===== src/rtl/eth_pkg.sv =====
// eth_pkg: shared state type, frame constants and header byte-ordering helper for the Ethernet encoder
package eth_pkg;

    typedef enum logic [1:0] {IDLE, DATA, CTL} state_t;

    localparam int          FRAME_LEN   = 60;
    localparam int          FRAME_WORDS = 8;
    localparam logic [47:0] DEF_MAC     = 48'h0010a47bea80;
    localparam logic [15:0] DEF_TYPE    = 16'h0800;
    localparam logic [47:0] DEF_DST_MAC = 48'hffffffffffff;

    // Byte-reverses a 24-byte big-endian header so frame byte 0 lands in bits [7:0]
    function automatic logic [191:0] hdr_le(input logic [191:0] be);
        logic [191:0] le;
        le = '0;
        for (int k = 0; k < 24; k++) le[8*k +: 8] = be[191-8*k -: 8];
        return le;
    endfunction

endpackage


===== src/rtl/eth_encode_blk.sv =====
// eth_encode_blk: wraps each 64-bit ack/ps2 message into a 60-byte Ethernet frame plus a length word
module eth_encode_blk
    import eth_pkg::*;
#(
    parameter logic [47:0] MAC     = DEF_MAC,
    parameter logic [15:0] TYPE    = DEF_TYPE,
    parameter logic [47:0] DST_MAC = DEF_DST_MAC
)(
    input  logic        clk,
    input  logic        rst,
    output logic        ack_rd_en_out,
    input  logic [63:0] ack_rd_d_in,
    input  logic        ack_rd_empty_in,
    output logic        ps2_rd_en_out,
    input  logic [63:0] ps2_rd_d_in,
    input  logic        ps2_rd_empty_in,
    output logic        data_wr_en_out,
    output logic [63:0] data_wr_d_out,
    input  logic        data_wr_full_in,
    output logic        ctl_wr_en_out,
    output logic [15:0] ctl_wr_d_out,
    input  logic        ctl_wr_full_in
);

    state_t       r_state, w_state_nxt;
    logic [2:0]   r_idx, w_idx_nxt;
    logic [63:0]  r_msg, w_msg_nxt;
    logic         r_ack_rd_en, r_ps2_rd_en;
    logic         w_ack_pop, w_ps2_pop;
    logic [191:0] w_hdr;
    logic [63:0]  w_word;

    assign w_hdr = hdr_le({DST_MAC, MAC, TYPE, r_msg, 16'h0000});

    // Word mux: the first three words carry header and message, the rest are zero padding
    always_comb begin
        w_word = '0;
        case (r_idx)
            3'd0:    w_word = w_hdr[63:0];
            3'd1:    w_word = w_hdr[127:64];
            3'd2:    w_word = w_hdr[191:128];
            default: w_word = '0;
        endcase
    end

    // State, word index, latched message and registered one-cycle pop pulses
    always_ff @(posedge clk or negedge rst) begin
        if (!rst) begin
            r_state     <= IDLE;
            r_idx       <= '0;
            r_msg       <= '0;
            r_ack_rd_en <= 1'b0;
            r_ps2_rd_en <= 1'b0;
        end else begin
            r_state     <= w_state_nxt;
            r_idx       <= w_idx_nxt;
            r_msg       <= w_msg_nxt;
            r_ack_rd_en <= w_ack_pop;
            r_ps2_rd_en <= w_ps2_pop;
        end
    end

    // Next-state logic: ack beats ps2 in IDLE, writes stall on full without advancing
    always_comb begin
        w_state_nxt    = r_state;
        w_idx_nxt      = r_idx;
        w_msg_nxt      = r_msg;
        w_ack_pop      = 1'b0;
        w_ps2_pop      = 1'b0;
        data_wr_en_out = 1'b0;
        ctl_wr_en_out  = 1'b0;
        case (r_state)
            IDLE: begin
                w_ack_pop = !ack_rd_empty_in;
                w_ps2_pop = ack_rd_empty_in && !ps2_rd_empty_in;
                if (w_ack_pop || w_ps2_pop) begin
                    w_msg_nxt   = w_ack_pop ? ack_rd_d_in : ps2_rd_d_in;
                    w_idx_nxt   = '0;
                    w_state_nxt = DATA;
                end
            end
            DATA: begin
                data_wr_en_out = !data_wr_full_in;
                if (data_wr_en_out) begin
                    w_idx_nxt = r_idx + 3'd1;
                    if (r_idx == 3'(FRAME_WORDS - 1)) w_state_nxt = CTL;
                end
            end
            CTL: begin
                ctl_wr_en_out = !ctl_wr_full_in;
                if (ctl_wr_en_out) w_state_nxt = IDLE;
            end
            default: w_state_nxt = IDLE;
        endcase
    end

    assign data_wr_d_out = (r_state == DATA) ? w_word : '0;
    assign ctl_wr_d_out  = (r_state == CTL) ? 16'(FRAME_LEN) : '0;
    assign ack_rd_en_out = r_ack_rd_en;
    assign ps2_rd_en_out = r_ps2_rd_en;

endmodule


===== config.mk =====
export PLATFORM = asap7
export DESIGN_NAME = eth_encode_blk
export DESIGN_NICKNAME = d
export VERILOG_FILES = /design/src/rtl/eth_pkg.sv /design/src/rtl/eth_encode_blk.sv
export SDC_FILE = /design/constraint.sdc
export NUM_CORES = 1
export LEC_CHECK = 0
export BUFFER_PORTS_ARGS = -buffer_cell BUFx2_ASAP7_75t_R
export CAP_MARGIN = 15
export CORE_ASPECT_RATIO = 1.2
export CORE_MARGIN = 0.75
export CORE_UTILIZATION = 39
export CORNER = BC
export DETAILED_ROUTE_END_ITERATION = 6
export GPL_TIMING_DRIVEN = 0
export PLACE_DENSITY_LB_ADDON = 0.12
export SLEW_MARGIN = 0
export SYNTH_ARGS = -nofsm -noshare
export SYNTH_HDL_FRONTEND = slang
export SYNTH_SLANG_ARGS = --single-unit

===== constraint.sdc =====
# times in ps, capacitances in fF
create_clock -name clk -period 285 [get_ports clk]
set_clock_uncertainty 15 [all_clocks]
set_input_delay 57 -clock clk [delete_from_list [all_inputs] [get_ports clk]]
set_output_delay 57 -clock clk [all_outputs]
set_load 2 [all_outputs]

==> summary.md <==
| Metric | Value |
|---|---|
| Status | `finished, final reports clean` |
| Final Worst Setup Slack | `9.64 ps` |
| Clock network power share | `11.6%` |
| Synth async-reset ratio | `100%` |
| Die Ht | `15.7 um` |
| Pre-Repair DR Iteration Count | `4` |
| Slowest stage cell, crit path | `DFFASRHQNx1` |
| Simple-Gate Fraction of Synth Area | `13.6%` |
| Max-slew violations | `0` |
| Synthesized area | `65.7 um2` |
| Worst path top cell family by delay | `simple AND/OR/NAND/NOR gates` |
| Worst slew pin tran | `247 ps` |
| Min-Delay Path Class | `in -> reg` |
| Post-synthesis sequential area ratio | `41.0%` |
| CTS buffer count | `9` |
| Die ar. | `210 um2` |
| Max clock buf depth | `2` |
| Synth top area share | `41.0%` |
| M3 WL post-DR | `807 um` |
| GRT Residual Overflow | `0` |
| Routed vias/inst | `6.27` |
| Critical path startpoint category | `flip-flop` |
| Worst Path Max Fanout | `6` |
| Switch share | `41.5%` |
| Final ANT Viol Nets | `0` |
| Max Cap Viol | `0` |
| P_leak | `47.3 nW` |
| Total wire length | `1.69 mm` |
| RePlAce Congestion | `0.569` |
| Largest family of logic cells by synthesized area | `compound AO/OA/AOI/OAI gates` |
| CTS tree | `done` |
| Ys flop type | `DFFASRHQNx1` |
| Core footprint | `166 um2` |
| Chip width | `13.3 um` |
| Worst path buffer plus inverter count | `2` |
| Largest cells by area after synthesis | `DFFASRHQNx1 (41%), AOI21x1 (17%), OA211x2 (11%)` |
| Syn Area/Cell | `0.135 um2` |
| Peak supply drop | `5.73 mV` |
| PnR Total Power | `2.56 mW` |
| Initial core utilization | `39.6%` |
| Worst Setup Path Type | `reg -> out` |
| Layout Nets | `933` |
| Vias in the first global route | `5,871` |
| Share of layout cells above drive strength 1 | `46.6%` |
| RSZ-0062 raised after global routing | `false` |
| Worst slack at placement | `21.9 ps` |
| TNS Setup | `0 ps` |
| Layout overhead on the synthesized area | `39.0%` |
| FP Rows | `52` |
| Area share of xor/xnor cells in the synthesized design | `0%` |
| Hold Crit Start | `ctl_wr_full_in` |
| Detail Placement HPWL | `1.31 mm` |
| Worst path cell trace | `NAND2x1 -> OR3x2 -> OR2x6 -> BUFx12f -> NOR2x2 -> BUFx2` |
| Netlist cell types | `26` |
| WP data required | `213 ps` |
| Pwr dens | `28,100 nW/um2` |
| Final period util | `96.6%` |
| Worst slew margin | `23.0%` |
| Ys Warns | `1` |
| Final hold vios | `0` |
| Multi-input gate area | `30.6 um2` |
| Fmax | `3.63 GHz` |
| Comb pwr share | `55.5%` |
| Seq cells post-synth | `71` |
| Pint | `1.50 mW` |
| Worst R2R Start | `r_state[0]` |
| Via Count | `5,692` |
| Fill cells | `957` |
| DR iter-0 viols | `150` |
| H-tree levels | `3` |
| Synthesized-area fraction occupied by adder cells | `0%` |
| Worst-skew pair later-pin latency | `46 ps` |
| Sw Pwr | `1.06 mW` |
| Post-synthesis compound-gate area fraction | `32.9%` |
| Wl on M2 | `596 um` |
| Clk sinks | `71` |
| Setup violators final | `0` |
| # DRC | `0` |
| Total Routing Usage GR | `10.0%` |
| Largest net degree at the start of global routing | `72` |
| Most frequent cells in the layout | `BUFx2 (238), AOI21x1 (98), INVx1 (73)` |
| DR WL M4 | `145 um` |
| Most common cell after layout, fill and taps aside | `BUFx2` |
| Endpoint type of the worst setup path | `primary output` |
| Storage cell area | `26.9 um2` |
| Dominant cell type by area after synthesis | `DFFASRHQNx1` |
| Diode count | `0` |
| Crit path launch | `r_state[1]` |
| Routed WL per cell | `1.86 um` |
| Max incr delay on CP | `46 ps` |
| PortBufs | `204` |
| CP arrival | `203 ps` |
| Part of the power in registers | `32.9%` |
| CTS clk-pin slew, worst paths | `17 ps` |
| Hold buffers post-CTS | `0` |
| Period minus WS final | `275 ps` |
| CTS root buf | `BUFx4` |
| First-pass GRT wire length | `2.67 mm` |
| Syn Inst Count | `487` |
| I/O Pins | `218` |
[final timing paths]
kind,end,slack [ps],cells after the start
worst min-delay path,r_state[1],9,2
worst max register to register,r_msg[61],63,8
min in group asynchronous,r_msg[39],40,1
max in group asynchronous,r_msg[9],163,1
worst min register to register,r_msg[56],26,1
worst max-delay path,data_wr_d_out[54],10,6
[flip-flops by register name (all words and copies together) (netlist names)]
signal	count
ack_rd_en_out	1
ps2_rd_en_out	1
r_idx	3
r_msg	64
r_state	2
[cells in the mapped netlist (4+ instances only)]
cell type and n:
AOI21x1 98, INVx1 74, DFFASRHQNx1 71, NAND2x1 66, OA211x2 64, BUFx2 43
OAI21x1 17, BUFx3 10, NOR2x2 10, NOR2x1 6, AO21x1 4, OR3x1 4
[routing by layer]
metal / up-vias / share of wire [%] / GRT usage (%)
M1: 2135 / - / -
M2: 3026 / 35 / 21.0
M3: 386 / 48 / 20.2
M4: 145 / 8.6 / 2.98
M5: 0 / 8.1 / 4.93
M6: 0 / 0 / 0
M7: - / 0 / 0
[per-stage QoR]
stage | util (%) | area, um2 | hold WS (ps) | instances
6_report | 55.0 | 91.3 | 8.72 | 908
5_1_grt | 55.0 | 91.3 | 6.43 | 908
4_1_cts | 54.7 | 90.8 | 7.75 | 904
3_5_place_dp | 52.5 | 87.1 | 25.7 | 876
3_3_place_gp | 52.5 | 87.1 | 25.6 | 876
2_1_floorplan | - | 69.2 | 24.5 | 568
[power by group through the flow]
| stage | Clock, mW | Combinational [mW] | Sequential [mW] |
|---|---|---|---|
| after global placement | 0 | 1.30 | 0.855 |
| after detailed placement | 0 | 1.31 | 0.859 |
| after floorplan | 0 | 0.897 | 0.840 |
| final | 0.297 | 1.42 | 0.843 |
| after CTS | 0.300 | 1.41 | 0.844 |
| after global routing | 0.311 | 1.49 | 0.855 |
[timing repair]
item | CTS | global route
cloned | 1 | 0
resized for setup | 13 | 10
setup endpoints to repair | 63 | 45
setup buffers | 12 | 6
pin swaps | 1 | 3
endpoints found under the hold margin | 0 | 0
[cell type report]
type / instances / area share, %
clock buffers: 15 / 2.06
tie cells: 83 / 3.98
plain buffers: 55 / 5.34
well taps: 104 / 3.32
flip-flops and latches: 71 / 29.5
clock inverters: 1 / 0.0959
inverters: 75 / 3.63
multi-input cells: 281 / 33.6
repair buffers: 223 / 18.5
[kinds of logic after synthesis]
logic type | after synthesis
and+or+nand+nor | 95
buffers and inverters | 133
AOI/OAI and AO/OA | 186
DFF | 71
other | 2
Note: power is estimated with default switching activity, not from simulation.
